===== src/rtl/led_pkg.sv =====
// -----------------------------------------------------------------------------
// led_pkg
//   Shared definitions for the LED pattern generator:
//     - mode_t      : pattern mode encodings (COUNT / ROTATE / PINGPONG / BLINK)
//     - pp_state_t  : ping-pong direction state (PP_LEFT / PP_RIGHT)
//     - SEED_*      : pattern value loaded when a mode is entered
//     - seed_value  : maps a mode to its seed
//   No ports (package).
// -----------------------------------------------------------------------------
package led_pkg;

   typedef enum logic [1:0] {
      MODE_COUNT    = 2'd0,
      MODE_ROTATE   = 2'd1,
      MODE_PINGPONG = 2'd2,
      MODE_BLINK    = 2'd3
   } mode_t;

   // PP_LEFT walks the lit bit toward the MSB, PP_RIGHT toward the LSB.
   typedef enum logic {
      PP_LEFT  = 1'b0,
      PP_RIGHT = 1'b1
   } pp_state_t;

   // Seeds are either all-zero or a single lit LSB, so they are kept as small
   // integers and widened to LED_N at the point of use.
   localparam int unsigned SEED_COUNT    = 0;
   localparam int unsigned SEED_ROTATE   = 1;
   localparam int unsigned SEED_PINGPONG = 1;
   localparam int unsigned SEED_BLINK    = 0;

   function automatic int unsigned seed_value(input mode_t m);
      int unsigned s;
      s = SEED_COUNT;
      case (m)
         MODE_COUNT:    s = SEED_COUNT;
         MODE_ROTATE:   s = SEED_ROTATE;
         MODE_PINGPONG: s = SEED_PINGPONG;
         MODE_BLINK:    s = SEED_BLINK;
         default:       s = SEED_COUNT;
      endcase
      return s;
   endfunction

endpackage : led_pkg


===== src/rtl/led_prescaler.sv =====
// -----------------------------------------------------------------------------
// led_prescaler
//   Divides clk into a one-cycle step tick. The counter runs 0..PRESCALE-1
//   while en=1 and holds its value while en=0, so a paused period resumes
//   exactly where it stopped. clr restarts the period and masks the tick in
//   the same cycle.
//
// Parameters
//   PRESCALE    clk cycles per tick (>= 2)
//   PRESCALE_W  counter width, 2^PRESCALE_W >= PRESCALE
//
// Ports
//   clk    in   system clock, rising edge
//   reset  in   asynchronous, active-high reset
//   en     in   1 = count, 0 = hold
//   clr    in   synchronous restart of the period (overrides en)
//   tick   out  high during the cycle the count equals PRESCALE-1 (and en=1)
// -----------------------------------------------------------------------------
module led_prescaler #(
   parameter int unsigned PRESCALE   = 8388608,
   parameter int unsigned PRESCALE_W = 23
) (
   input  logic clk,
   input  logic reset,
   input  logic en,
   input  logic clr,
   output logic tick
);

   localparam logic [PRESCALE_W-1:0] LAST = PRESCALE_W'(PRESCALE - 1);
   localparam logic [PRESCALE_W-1:0] ONE  = PRESCALE_W'(1);

   logic [PRESCALE_W-1:0] cnt;
   logic                  at_last;

   assign at_last = (cnt == LAST);

   always_ff @(posedge clk or posedge reset) begin
      if (reset) begin
         cnt <= '0;
      end else if (clr) begin
         cnt <= '0;
      end else if (en) begin
         if (at_last) begin
            cnt <= '0;
         end else begin
            cnt <= cnt + ONE;
         end
      end
   end

   // A clr cycle never produces a tick: the step it would cause is dropped.
   assign tick = en & at_last & ~clr;

endmodule : led_prescaler


===== src/rtl/led_pattern_gen.sv =====
// -----------------------------------------------------------------------------
// led_pattern_gen
//   LED pattern generator for the board LED bank. A prescaler produces a step
//   tick; every tick advances the pattern according to the selected mode:
//     COUNT    binary up/down counter (dir)
//     ROTATE   circular shift left/right (dir)
//     PINGPONG single lit LED bouncing between the ends (dir ignored)
//     BLINK    whole bank toggles (dir ignored)
//   A change of mode reloads the mode seed and restarts the prescaler period
//   on the next edge, independent of en. led_out is a registered copy of the
//   pattern (one cycle behind it).
//
// Optional feature (macro LED_PWM_EN)
//   Adds the duty port and a free-running PWM_W-bit counter; led_out is the
//   pattern gated by (pwm_cnt < duty). Without the macro there is no duty
//   port and led_out follows the pattern directly.
//
// Parameters
//   LED_N       number of LEDs (>= 2)
//   PRESCALE    clk cycles per step tick (>= 2)
//   PRESCALE_W  prescaler width, 2^PRESCALE_W >= PRESCALE
//   PWM_W       brightness counter width (LED_PWM_EN builds only)
//
// Ports
//   clk      in   system clock, rising edge
//   reset    in   asynchronous, active-high reset
//   en       in   1 = run, 0 = freeze prescaler and pattern
//   mode     in   [1:0] 0 COUNT, 1 ROTATE, 2 PINGPONG, 3 BLINK
//   dir      in   COUNT/ROTATE: 1 = up/left, 0 = down/right
//   duty     in   [PWM_W-1:0] brightness (LED_PWM_EN builds only)
//   tick     out  one-cycle pulse on each pattern step
//   led_out  out  [LED_N-1:0] LED drive, active-high
// -----------------------------------------------------------------------------
module led_pattern_gen
   import led_pkg::*;
#(
   parameter int unsigned LED_N      = 4,
   parameter int unsigned PRESCALE   = 8388608,
   parameter int unsigned PRESCALE_W = 23,
   parameter int unsigned PWM_W      = 8
) (
   input  logic             clk,
   input  logic             reset,
   input  logic             en,
   input  logic [1:0]       mode,
   input  logic             dir,
`ifdef LED_PWM_EN
   input  logic [PWM_W-1:0] duty,
`endif
   output logic             tick,
   output logic [LED_N-1:0] led_out
);

   localparam logic [LED_N-1:0] ONE = LED_N'(1);

   mode_t            mode_sel;
   mode_t            mode_q;
   logic             mode_chg;
   logic             step;
   logic [LED_N-1:0] pattern;
   logic [LED_N-1:0] pattern_next;
   logic [LED_N-1:0] seed;

   // Ping-pong FSM
   pp_state_t        pp_state;
   pp_state_t        pp_next;
   logic [LED_N-1:0] pp_pattern;

   assign mode_sel = mode_t'(mode);
   assign mode_chg = (mode_sel != mode_q);
   assign seed     = LED_N'(seed_value(mode_sel));

   // ---------------------------------------------------------------------------
   // Step tick. A pending mode change clears the period and masks the tick, so
   // the seed is never stepped in the cycle it is loaded.
   // ---------------------------------------------------------------------------
   led_prescaler #(
      .PRESCALE   (PRESCALE),
      .PRESCALE_W (PRESCALE_W)
   ) u_prescaler (
      .clk   (clk),
      .reset (reset),
      .en    (en),
      .clr   (mode_chg),
      .tick  (step)
   );

   assign tick = step;

   // ---------------------------------------------------------------------------
   // Ping-pong FSM: state register
   // ---------------------------------------------------------------------------
   always_ff @(posedge clk or posedge reset) begin
      if (reset) begin
         pp_state <= PP_LEFT;
      end else if (mode_chg) begin
         pp_state <= PP_LEFT;
      end else if (step && (mode_q == MODE_PINGPONG)) begin
         pp_state <= pp_next;
      end
   end

   // Ping-pong FSM: next state. The direction flips when the lit bit has
   // reached the end it was travelling toward.
   always_comb begin
      pp_next = pp_state;
      case (pp_state)
         PP_LEFT:  if (pattern[LED_N-1]) pp_next = PP_RIGHT;
         PP_RIGHT: if (pattern[0])       pp_next = PP_LEFT;
         default:  pp_next = PP_LEFT;
      endcase
   end

   // Ping-pong FSM: output (next pattern). At an end the bit bounces back in
   // the same step, so each end LED is lit for exactly one step.
   always_comb begin
      pp_pattern = pattern << 1;
      case (pp_state)
         PP_LEFT: begin
            if (pattern[LED_N-1]) pp_pattern = pattern >> 1;
            else                  pp_pattern = pattern << 1;
         end
         PP_RIGHT: begin
            if (pattern[0]) pp_pattern = pattern << 1;
            else            pp_pattern = pattern >> 1;
         end
         default: pp_pattern = pattern << 1;
      endcase
   end

   // ---------------------------------------------------------------------------
   // Pattern step per mode. Arithmetic wraps naturally at LED_N bits.
   // ---------------------------------------------------------------------------
   always_comb begin
      pattern_next = pattern;
      case (mode_q)
         MODE_COUNT: begin
            if (dir) pattern_next = pattern + ONE;
            else     pattern_next = pattern - ONE;
         end
         MODE_ROTATE: begin
            if (dir) pattern_next = {pattern[LED_N-2:0], pattern[LED_N-1]};
            else     pattern_next = {pattern[0], pattern[LED_N-1:1]};
         end
         MODE_PINGPONG: pattern_next = pp_pattern;
         MODE_BLINK:    pattern_next = ~pattern;
         default:       pattern_next = pattern;
      endcase
   end

   // mode_q resets to COUNT, whose seed (0) matches the reset pattern.
   always_ff @(posedge clk or posedge reset) begin
      if (reset) begin
         mode_q  <= MODE_COUNT;
         pattern <= '0;
      end else if (mode_chg) begin
         mode_q  <= mode_sel;
         pattern <= seed;
      end else if (step) begin
         pattern <= pattern_next;
      end
   end

   // ---------------------------------------------------------------------------
   // LED output register (with optional brightness gate)
   // ---------------------------------------------------------------------------
`ifdef LED_PWM_EN
   logic [PWM_W-1:0] pwm_cnt;
   logic             pwm_on;

   // Free-running regardless of en so a frozen pattern still dims correctly.
   always_ff @(posedge clk or posedge reset) begin
      if (reset) begin
         pwm_cnt <= '0;
      end else begin
         pwm_cnt <= pwm_cnt + PWM_W'(1);
      end
   end

   // duty=0 never lights; the maximum duty lights all but one count per period.
   assign pwm_on = (pwm_cnt < duty);

   always_ff @(posedge clk or posedge reset) begin
      if (reset) begin
         led_out <= '0;
      end else begin
         led_out <= pattern & {LED_N{pwm_on}};
      end
   end
`else
   always_ff @(posedge clk or posedge reset) begin
      if (reset) begin
         led_out <= '0;
      end else begin
         led_out <= pattern;
      end
   end
`endif

endmodule : led_pattern_gen


===== config.mk =====
export PLATFORM = ihp-sg13g2
export DESIGN_NAME = led_pattern_gen
export DESIGN_NICKNAME = d
export VERILOG_FILES = /design/src/rtl/led_pkg.sv /design/src/rtl/led_prescaler.sv /design/src/rtl/led_pattern_gen.sv
export SDC_FILE = /design/constraint.sdc
export NUM_CORES = 1
export LEC_CHECK = 0
export ABC_AREA = 1
export BUFFER_PORTS_ARGS = -buffer_cell sg13g2_buf_2
export CORE_ASPECT_RATIO = 0.8
export CORE_UTILIZATION = 40
export CTS_CLUSTER_SIZE = 8
export DETAILED_ROUTE_END_ITERATION = 8
export PLACE_DENSITY = 0.68
export SYNTH_ARGS = -nofsm -noshare
export SYNTH_HDL_FRONTEND = slang
export SYNTH_SLANG_ARGS = --single-unit

===== constraint.sdc =====
create_clock -name clk -period 1.2 [get_ports clk]
set_input_delay 0.24 -clock clk [delete_from_list [all_inputs] [get_ports clk]]
set_output_delay 0.24 -clock clk [all_outputs]
set_load 0.01 [all_outputs]

==> results.sh, run 1 <==
export IMPL_power_per_cell_area_mw_per_mm2=584
export IMPL_fin_cells=315
export IMPL_setup_viol=8
export IMPL_dieArea_mm2=0.0163
export IMPL_drt_metal2_wl_um=2710
export IMPL_ys_seq_elements=34
export IMPL_cp_arrival_ns=1.09
export IMPL_clockRootBuffer="buf_4"
export IMPL_globalRouteOverflowTotal=0
export IMPL_cp_slowest_cell="dfrbpq_2"
export IMPL_slowest_delay_ns=0.19
export IMPL_slew_viol_final=0
export IMPL_vias_per_cell=5.48
export IMPL_timing_clock_skew_ns=0.00414
export IMPL_worst_pin_slew_ns=0.209
export IMPL_dr_pass1_iters=4
export IMPL_end_kind="output port"
export IMPL_p_clk_share_pct=23.5
export IMPL_placed_cell_area_mm2=0.00384
export IMPL_timing_final_crit_share_pct=110
export IMPL_synth_common_cells="nand2_1, inv_1, dfrbpq_1, nor2_1, nand3_1"
export IMPL_startpoint_type="flop"
export IMPL_hp_class="in2reg"
export IMPL_slew_headroom_pct=91.7
export IMPL_p_seq_share_pct=66.3
export IMPL_cts_tree="built"
export IMPL_grt_pass1_vias=1794
export IMPL_rsz0062_at_grt="true"
export IMPL_synth_area_mm2=0.00343
export IMPL_cp_top_family="simple AND/OR/NAND/NOR gates"
export IMPL_drt_iter0_markers=88
export IMPL_dp_hpwl_um=4370
export IMPL_synth_top_cell_area_share_pct=48.5
export IMPL_area_delta_synth_final_pct=20.4
export IMPL_antenna_found_initial=0
export IMPL_dp_cells=294
export IMPL_synthesis_nets=250
export IMPL_irDropWorstVdd_mv=8.75
export IMPL_gr_usage_all_layers_pct=5.16
export IMPL_status="complete, but fails checks"
export IMPL_critPathBufInv=1
export IMPL_die_h_um=118
export IMPL_synth_area_leaders="dfrbpq_1, nand2_1, inv_1"
export IMPL_p_int_uw=1970
export IMPL_n_tap_cell=0
export IMPL_vias=1725
export IMPL_drive_gt1_share_pct=21.0
export IMPL_hold_viol=0
export IMPL_ys_seq_area_share_pct=48.5
export IMPL_dr_max_layer_used="Metal5"
export IMPL_start_util_pct=41.9
export IMPL_crit_fanout=2
export IMPL_clock_sinks=34
export IMPL_yosysWarnings=1
export IMPL_holdBufCountCts=0
export IMPL_wire_per_inst_um=18.1
export IMPL_fin_area_mm2=0.00413
export IMPL_violations="setup timing"
export IMPL_placementRows=21
export IMPL_layout_setup_ws_ns=-0.126
export IMPL_metal4WireLength_um=103
export IMPL_p_sw_uw=443
export IMPL_p_leak_uw=0.272
export IMPL_port_buffers=10
export IMPL_crit_path_cell_trace="nand2_2 -> nor2_2 -> nand3_1 -> nor2_2 -> and2_1 -> nand2_2 -> nor3_2 -> buf_2"
export IMPL_nets=317
export IMPL_grt_pass1_wl_um=9490
export IMPL_switching_share_pct=18.3
export IMPL_avgSynthCellArea_um2=14.1
export IMPL_combPwrFrac_pct=10.2
export IMPL_htreeDepth=3
export IMPL_chipWidth_um=139
export IMPL_route_detailed_drc=0
export IMPL_cts_buffers_inserted=9
export IMPL_metal3_length_um=2860
export IMPL_crit_type="reg2out"
export IMPL_insertion_delay_ns=0.22
export IMPL_cts_path_max_buffers=2
export IMPL_gp_congestion=0.469
export IMPL_ys_flop_type="dfrbpq_1"
export IMPL_drv_fanout=0
export IMPL_clkSlewWorstSetupHoldPaths_ns=0.04
export IMPL_coreArea_mm2=0.00819
export IMPL_grt_start_max_net_pins=9
export IMPL_max_cap_viol_count=0
export IMPL_synth_most_common_cell="nand2_1"
export IMPL_diodes=0
export IMPL_ios=11
export IMPL_synth_top_area_cell="dfrbpq_1"
export IMPL_syn_inst=244
export IMPL_n_fill_cell=480
export IMPL_layout_min_cycle_time_ns=1.33
export IMPL_yosysUniqueCellTypes=25
export IMPL_critPathRequiredTime_ns=0.96
export IMPL_wirelength_um=5690
export IMPL_final_antenna_net_count=0
export IMPL_total_power_uw=2410
export IMPL_fmax_mhz=754
what timing repair did:
item / in CTS / in global routing
setup buffers: 4 / 6
pin swaps: 2 / 13
gates resized for setup: 2 / 23
setup endpoints to repair: 1 / 19
routing by layer:
metal	vias to the layer above	GRT usage (%)
Metal3	34	9.32
Metal5	-	0
Metal2	727	11.6
Metal1	960	-
Metal4	4	0
through the flow:
step	hold WS [ns]	util, %	TNS [ns]	setup WS (ns)
floorplan	0.222	-	0	0.0117
global placement	0.247	46.8	-0.0156	-0.0104
detailed placement	0.249	46.8	-0.0175	-0.0122
CTS	0.109	49.3	-1.62	-0.170
global route	0.0900	50.5	-1.41	-0.225
finish	0.123	50.5	-0.318	-0.126
power by group through the flow:
| stage | sequential (µW) | combinational (µW) | clock (µW) |
|---|---|---|---|
| final | 1600 | 247 | 566 |
| after CTS | 1600 | 244 | 587 |
| after floorplan | 1620 | 140 | 0 |
| after detailed placement | 1620 | 243 | 0 |
| after global placement | 1620 | 243 | 0 |
| after global routing | 1600 | 274 | 640 |
state kept, by name, summed over array words and instances, names as in the netlist:
signal,count
pattern,4
pp_state,1
led_out,4
mode_q,2
u_prescaler.cnt,23
area by class of cell:
| class | instances | area [µm²] | area share, % |
|---|---|---|---|
| Clock buffer | 9 | 131 | 3.16 |
| Clock inverter | 6 | 32.7 | 0.790 |
| Inverter | 36 | 201 | 4.87 |
| Multi-Input combinational cell | 168 | 1580 | 38.3 |
| Sequential cell | 34 | 1670 | 40.5 |
| Timing Repair Buffer | 62 | 513 | 12.4 |
kinds of logic (layout without fill, tap and decap cells):
group                     after synthesis  count (layout)  share of synthesized area, %
and+or+nand+nor                       132             132                          33.2
DFF                                    34              34                          48.5
AOI/OAI and AO/OA                      33              33                          9.51
xor gates and xnor gates                3               3                          1.27
buffers and inverters                  42             113                          7.45
layout by cell type (no fill, tap or decap), drive strengths merged, types with 3 or more instances in the layout:
cell,Yosys,layout
a221oi,3,3
xnor2,3,3
nor2,34,34
buf,6,71
nor3,18,18
inv,36,42
dfrbpq,34,34
nand3,19,19
nor2b,7,7
nand2,43,43
o21ai,14,14
a21oi,12,12
nand4,5,5
path summary, 6_finish.rpt:
check | slack [ns] | end | from | cells after the start
max in group asynchronous | 0.57 | led_out[1] | reset | 3
worst max-delay path | -0.13 | tick | u_prescaler.cnt[3] | 8
worst max register to register | -0.04 | u_prescaler.cnt[18] | u_prescaler.cnt[3] | 11
worst min register to register | 0.26 | led_out[1] | pattern[1] | 0
worst min-delay path | 0.12 | mode_q[1] | mode[1] | 1
min in group asynchronous | 0.35 | u_prescaler.cnt[20] | reset | 2
Power figures use the tool's default switching activity.
==> run 2, diff against run 1 <==
--- a/config.mk
+++ b/config.mk
@@ -12,6 +12,7 @@
 export CTS_CLUSTER_SIZE = 8
 export DETAILED_ROUTE_END_ITERATION = 8
 export PLACE_DENSITY = 0.68
+export SKIP_CTS_REPAIR_TIMING = 1
 export SYNTH_ARGS = -nofsm -noshare
 export SYNTH_HDL_FRONTEND = slang
 export SYNTH_SLANG_ARGS = --single-unit
==> run 2 against run 1 <==
  * The flow still finishes with violations (setup timing)
  * Die area did not move
  * Setup slack got worse by 0.041 ns
  * Routed wire length fell by 0.62%
  * Via count decreased by 0.81%
  * Clock skew is 0.00060 ns higher
  * Critical path depth unchanged
  * Hold slack worse by 0.0023 ns
  * Cell count is 0.95% lower
  * Non-clock buffer count is 3 lower
  * Flip-flop and latch count did not move
  * Critical path type unchanged
  * Largest power group unchanged
==> results.sh, run 2 (synthesized netlist as in run 1, its figures left out) <==
export IMPL_placementRows=21
export IMPL_die_h_um=118
export IMPL_layout_commonest_cell="buf_1"
export IMPL_critPathRequiredTime_ns=0.96
export IMPL_clkSlewWorstSetupHoldPaths_ns=0.04
export IMPL_drive_gt1_share_pct=18.3
export IMPL_dp_hpwl_um=4370
export IMPL_hold_viol=0
export IMPL_cp_arrival_ns=1.13
export IMPL_slew_headroom_pct=91.7
export IMPL_route_detailed_drc=0
export IMPL_gr_usage_all_layers_pct=5.11
export IMPL_rsz0062_at_grt="true"
export IMPL_startpoint_type="flop"
export IMPL_largest_register="u_prescaler.cnt"
export IMPL_antenna_found_initial=0
export IMPL_diodes=0
export IMPL_layout_min_cycle_time_ns=1.37
export IMPL_dr_pass1_iters=4
export IMPL_wirelength_um=5660
export IMPL_clockRootBuffer="buf_4"
export IMPL_grt_pass1_vias=1785
export IMPL_largest_register_ffs=23
export IMPL_timing_final_crit_share_pct=114
export IMPL_vias_per_cell=5.48
export IMPL_end_kind="output port"
export IMPL_hp_class="in2reg"
export IMPL_reg_top3="u_prescaler.cnt: 23 flops, led_out: 4 flops, pattern: 4 flops"
export IMPL_htreeDepth=3
export IMPL_final_cell_mix="buf_1, inv_1, nand2_1"
export IMPL_wire_per_inst_um=18.1
export IMPL_insertion_delay_ns=0.22
export IMPL_n_fill_cell=480
export IMPL_r2r_cells=10
export IMPL_violations="setup timing"
export IMPL_timing_clock_skew_ns=0.00473
export IMPL_area_delta_synth_final_pct=18.8
export IMPL_metal3_length_um=2890
export IMPL_drv_fanout=0
export IMPL_status="complete, but fails checks"
export IMPL_cts_path_max_buffers=2
export IMPL_start_util_pct=41.9
export IMPL_setup_tns_ns=-0.167
export IMPL_clock_sinks=34
export IMPL_crit_type="reg2out"
export IMPL_p_leak_uw=0.275
export IMPL_n_tap_cell=0
export IMPL_drt_metal2_wl_um=2680
export IMPL_r2r_start="u_prescaler.cnt[0]"
export IMPL_irDropWorstVdd_mv=8.78
export IMPL_holdPathStages=1
export IMPL_nets=314
export IMPL_gp_congestion=0.469
export IMPL_grt_start_max_net_pins=9
export IMPL_grt_pass1_wl_um=9380
export IMPL_layout_setup_ws_ns=-0.167
export IMPL_cts_tree="built"
export IMPL_vias=1711
export IMPL_chipWidth_um=139
export IMPL_globalRouteOverflowTotal=0
export IMPL_min_from="mode[1]"
export IMPL_dieArea_mm2=0.0163
export IMPL_power_per_cell_area_mw_per_mm2=592
export IMPL_setup_viol=1
export IMPL_worst_pin_slew_ns=0.208
export IMPL_drt_iter0_markers=88
export IMPL_ios=11
export IMPL_fmax_mhz=732
export IMPL_final_antenna_net_count=0
export IMPL_min_to="mode_q[1]"
export IMPL_worstReg2RegEnd="pattern[0]"
export IMPL_place_ws_ns=-0.0122
export IMPL_slew_viol_final=0
export IMPL_multi_input_area_mm2=0.00156
export IMPL_crit_fanout=2
export IMPL_port_buffers=10
export IMPL_rrSetupSlack_ns=0.03
export IMPL_coreArea_mm2=0.00819
export IMPL_cts_buffers_inserted=9
export IMPL_metal4WireLength_um=94
export IMPL_max_cap_viol_count=0
export IMPL_ff_latch_area_mm2=0.00167
[run 2: layout make-up]
class	count	area share, %
clock buffers	9	3.20
repair buffers	59	11.9
multi-input cells	168	38.2
clock inverters	6	0.801
inverters	36	4.85
flip-flops and latches	34	41.1
[run 2: worst max-delay path: stages, from the launching register on]
cell	delay (ns)
dfrbpq_1	0.19
nand2_1	0.06
nor2_2	0.06
nand3_1	0.12
nor2_2	0.09
and2_1	0.12
nand2_2	0.06
nor3_2	0.09
buf_2	0.10
[run 2: layer usage]
layer | part of all wire (%) | GRT usage [%]
Metal2 | 47 | 11.4
Metal3 | 51 | 9.28
Metal4 | 1.7 | 0
Metal5 | 0 | 0
[run 2: per-stage QoR]
stage / utilization (%) / total power [µW] / std cells / instance area [µm²] / hold WS, ns
3_5_place_dp: 46.8 / 1860 / 294 / 3840 / 0.249
6_report: 49.8 / 2420 / 312 / 4080 / 0.121
3_3_place_gp: 46.8 / 1860 / 294 / 3840 / 0.247
5_1_grt: 49.8 / 2520 / 312 / 4080 / 0.0900
2_1_floorplan: - / 1760 / 244 / 3430 / 0.222
4_1_cts: 48.8 / 2430 / 309 / 4000 / 0.109
[run 2: worst max path at each step]
| stage | start | endpoint | slack (ns) | cells past startpoint |
|---|---|---|---|---|
| after global placement | en | u_prescaler.cnt[10] | -0.01 | 11 |
| after CTS | u_prescaler.cnt[2] | tick | -0.21 | 8 |
| final | u_prescaler.cnt[0] | tick | -0.17 | 8 |
| after floorplan | mode[0] | tick | 0.01 | 6 |
| after detailed placement | en | u_prescaler.cnt[10] | -0.01 | 11 |
| after global routing | u_prescaler.cnt[3] | tick | -0.27 | 8 |
[run 2: where the power goes]
group	switching [µW]	internal, µW
registers	17.5	1580
clock network	278	289
logic	148	98.5
==> run 3, diff against run 2 <==
--- a/config.mk
+++ b/config.mk
@@ -11,7 +11,7 @@
 export CORE_UTILIZATION = 40
 export CTS_CLUSTER_SIZE = 8
 export DETAILED_ROUTE_END_ITERATION = 8
-export PLACE_DENSITY = 0.68
+export PLACE_DENSITY = 0.57
 export SKIP_CTS_REPAIR_TIMING = 1
 export SYNTH_ARGS = -nofsm -noshare
 export SYNTH_HDL_FRONTEND = slang
==> run 3 against run 2 <==
  * Count of clock-buffer cells in the layout unchanged
  * Global-route usage increased by 0.48 points
  * Total power hardly changed
  * Routed wire length grew 9.6%
  * The run still ends with setup timing unresolved
  * Cell count rose by 1.6%
  * Via count rose by 3.3%
  * Hold slack improved by 0.0030 ns
==> results.sh, run 3 (synthesized netlist as in run 1, its figures left out) <==
export IMPL_dp_cells=296
export IMPL_gr_usage_all_layers_pct=5.60
export IMPL_min_to="mode_q[1]"
export IMPL_largest_register_ffs=23
export IMPL_max_cap_viol_count=0
export IMPL_p_sw_uw=451
export IMPL_cp_arrival_ns=1.18
export IMPL_min_from="mode[1]"
export IMPL_largest_register="u_prescaler.cnt"
export IMPL_clockRootBuffer="buf_4"
export IMPL_gp_congestion=0.483
export IMPL_rrSetupSlack_ns=-0.05
export IMPL_p_int_uw=1960
export IMPL_hp_class="in2reg"
export IMPL_drive_gt1_share_pct=18.9
export IMPL_power_per_cell_area_mw_per_mm2=589
export IMPL_fmax_mhz=705
export IMPL_ios=11
export IMPL_slew_headroom_pct=90.3
export IMPL_fin_cells=317
export IMPL_r2r_cells=7
export IMPL_diodes=0
export IMPL_grt_pass1_vias=1834
export IMPL_crit_type="reg2out"
export IMPL_timing_final_crit_share_pct=118
export IMPL_end_kind="output port"
export IMPL_placementRows=21
export IMPL_final_cell_mix="buf_1, inv_1, nand2_1"
export IMPL_final_antenna_net_count=0
export IMPL_htreeDepth=3
export IMPL_globalRouteOverflowTotal=0
export IMPL_chipWidth_um=139
export IMPL_antenna_found_initial=0
export IMPL_vias=1767
export IMPL_timing_clock_skew_ns=0.00646
export IMPL_cts_buffers_inserted=9
export IMPL_start_util_pct=41.9
export IMPL_clkSlewWorstSetupHoldPaths_ns=0.04
export IMPL_cts_path_max_buffers=2
export IMPL_p_clk_share_pct=23.5
export IMPL_worst_pin_slew_ns=0.243
export IMPL_wire_per_inst_um=19.6
export IMPL_nets=319
export IMPL_startpoint_type="flop"
export IMPL_port_buffers=10
export IMPL_cts_tree="built"
export IMPL_drv_fanout=0
export IMPL_rsz0062_at_grt="true"
export IMPL_holdPathStages=1
export IMPL_status="complete, but fails checks"
export IMPL_grt_pass1_wl_um=10200
export IMPL_route_detailed_drc=0
export IMPL_wirelength_um=6200
export IMPL_hold_viol=0
export IMPL_layout_commonest_cell="buf_1"
export IMPL_layout_setup_ws_ns=-0.219
export IMPL_utilization_pct=50.1
export IMPL_setup_viol=7
export IMPL_die_h_um=118
export IMPL_grt_start_max_net_pins=9
export IMPL_area_delta_synth_final_pct=19.5
export IMPL_dp_hpwl_um=4670
export IMPL_switching_share_pct=18.7
export IMPL_clock_sinks=34
export IMPL_vias_per_cell=5.57
export IMPL_insertion_delay_ns=0.23
export IMPL_hold_slack_ns=0.124
export IMPL_n_fill_cell=518
export IMPL_coreArea_mm2=0.00819
export IMPL_p_leak_uw=0.264
export IMPL_layout_min_cycle_time_ns=1.42
export IMPL_total_power_uw=2420
export IMPL_worstReg2RegEnd="pattern[0]"
export IMPL_combPwrFrac_pct=10.1
export IMPL_reg_top3="u_prescaler.cnt: 23 flops, led_out: 4 flops, pattern: 4 flops"
export IMPL_crit_fanout=3
export IMPL_drt_iter0_markers=69
export IMPL_r2r_start="u_prescaler.cnt[10]"
export IMPL_dr_pass1_iters=4
export IMPL_slew_viol_final=0
export IMPL_violations="setup timing"
export IMPL_irDropWorstVdd_mv=5.76
export IMPL_dieArea_mm2=0.0163
export IMPL_p_seq_share_pct=66.3
export IMPL_critPathRequiredTime_ns=0.96
export IMPL_n_tap_cell=0
==> run 3: metrics by stage <==
step	worst slack [ns]	instance area, µm²	setup TNS [ns]
5_1_grt	-0.324	4100	-1.85
3_5_place_dp	-0.0187	3810	-0.0420
2_1_floorplan	0.0117	3430	0
6_report	-0.219	4100	-0.341
4_1_cts	-0.283	3980	-0.393
3_3_place_gp	-0.0195	3810	-0.0282
==> run 3: worst max-delay path by stage <==
stage | from | end | slack, ns | cells past startpoint
after floorplan | mode[0] | tick | 0.01 | 6
after global placement | u_prescaler.cnt[2] | tick | -0.02 | 8
after detailed placement | dir | pattern[3] | -0.02 | 10
after CTS | u_prescaler.cnt[2] | tick | -0.28 | 8
after global routing | u_prescaler.cnt[3] | tick | -0.32 | 8
final | u_prescaler.cnt[10] | tick | -0.22 | 6
==> run 3: final cells by class <==
| cell class | count | area [µm²] | share of cell area, % |
|---|---|---|---|
| multi-input cells | 168 | 1570 | 38.3 |
| repair buffers | 64 | 488 | 11.9 |
| inverters | 36 | 201 | 4.91 |
| clock buffers | 9 | 131 | 3.19 |
| flip-flops and latches | 34 | 1680 | 40.9 |
| clock inverters | 6 | 32.7 | 0.796 |
==> run 3: per-layer routing <==
layer | wire length (µm) | vias to the layer above | track usage, %
Metal1 | - | 968 | -
Metal2 | 2860 | 783 | 12.0
Metal4 | 63 | 0 | 0
Metal3 | 3280 | 16 | 10.5
Metal5 | 0 | - | 0
==> run 3: critical path, cell delays in order, from the launching register on <==
cell      delay [ns]
dfrbpq_1        0.20
nand4_1         0.24
nor2_2          0.11
and2_2          0.13
nand2_2         0.06
nor3_2          0.10
buf_2           0.11
==> run 3: power by group through the flow <==
stage / clock network (µW) / logic [µW] / registers, µW
global route: 638 / 274 / 1600
detailed placement: 0 / 241 / 1620
CTS: 587 / 242 / 1600
global placement: 0 / 240 / 1620
floorplan: 0 / 140 / 1620
finish: 569 / 244 / 1600
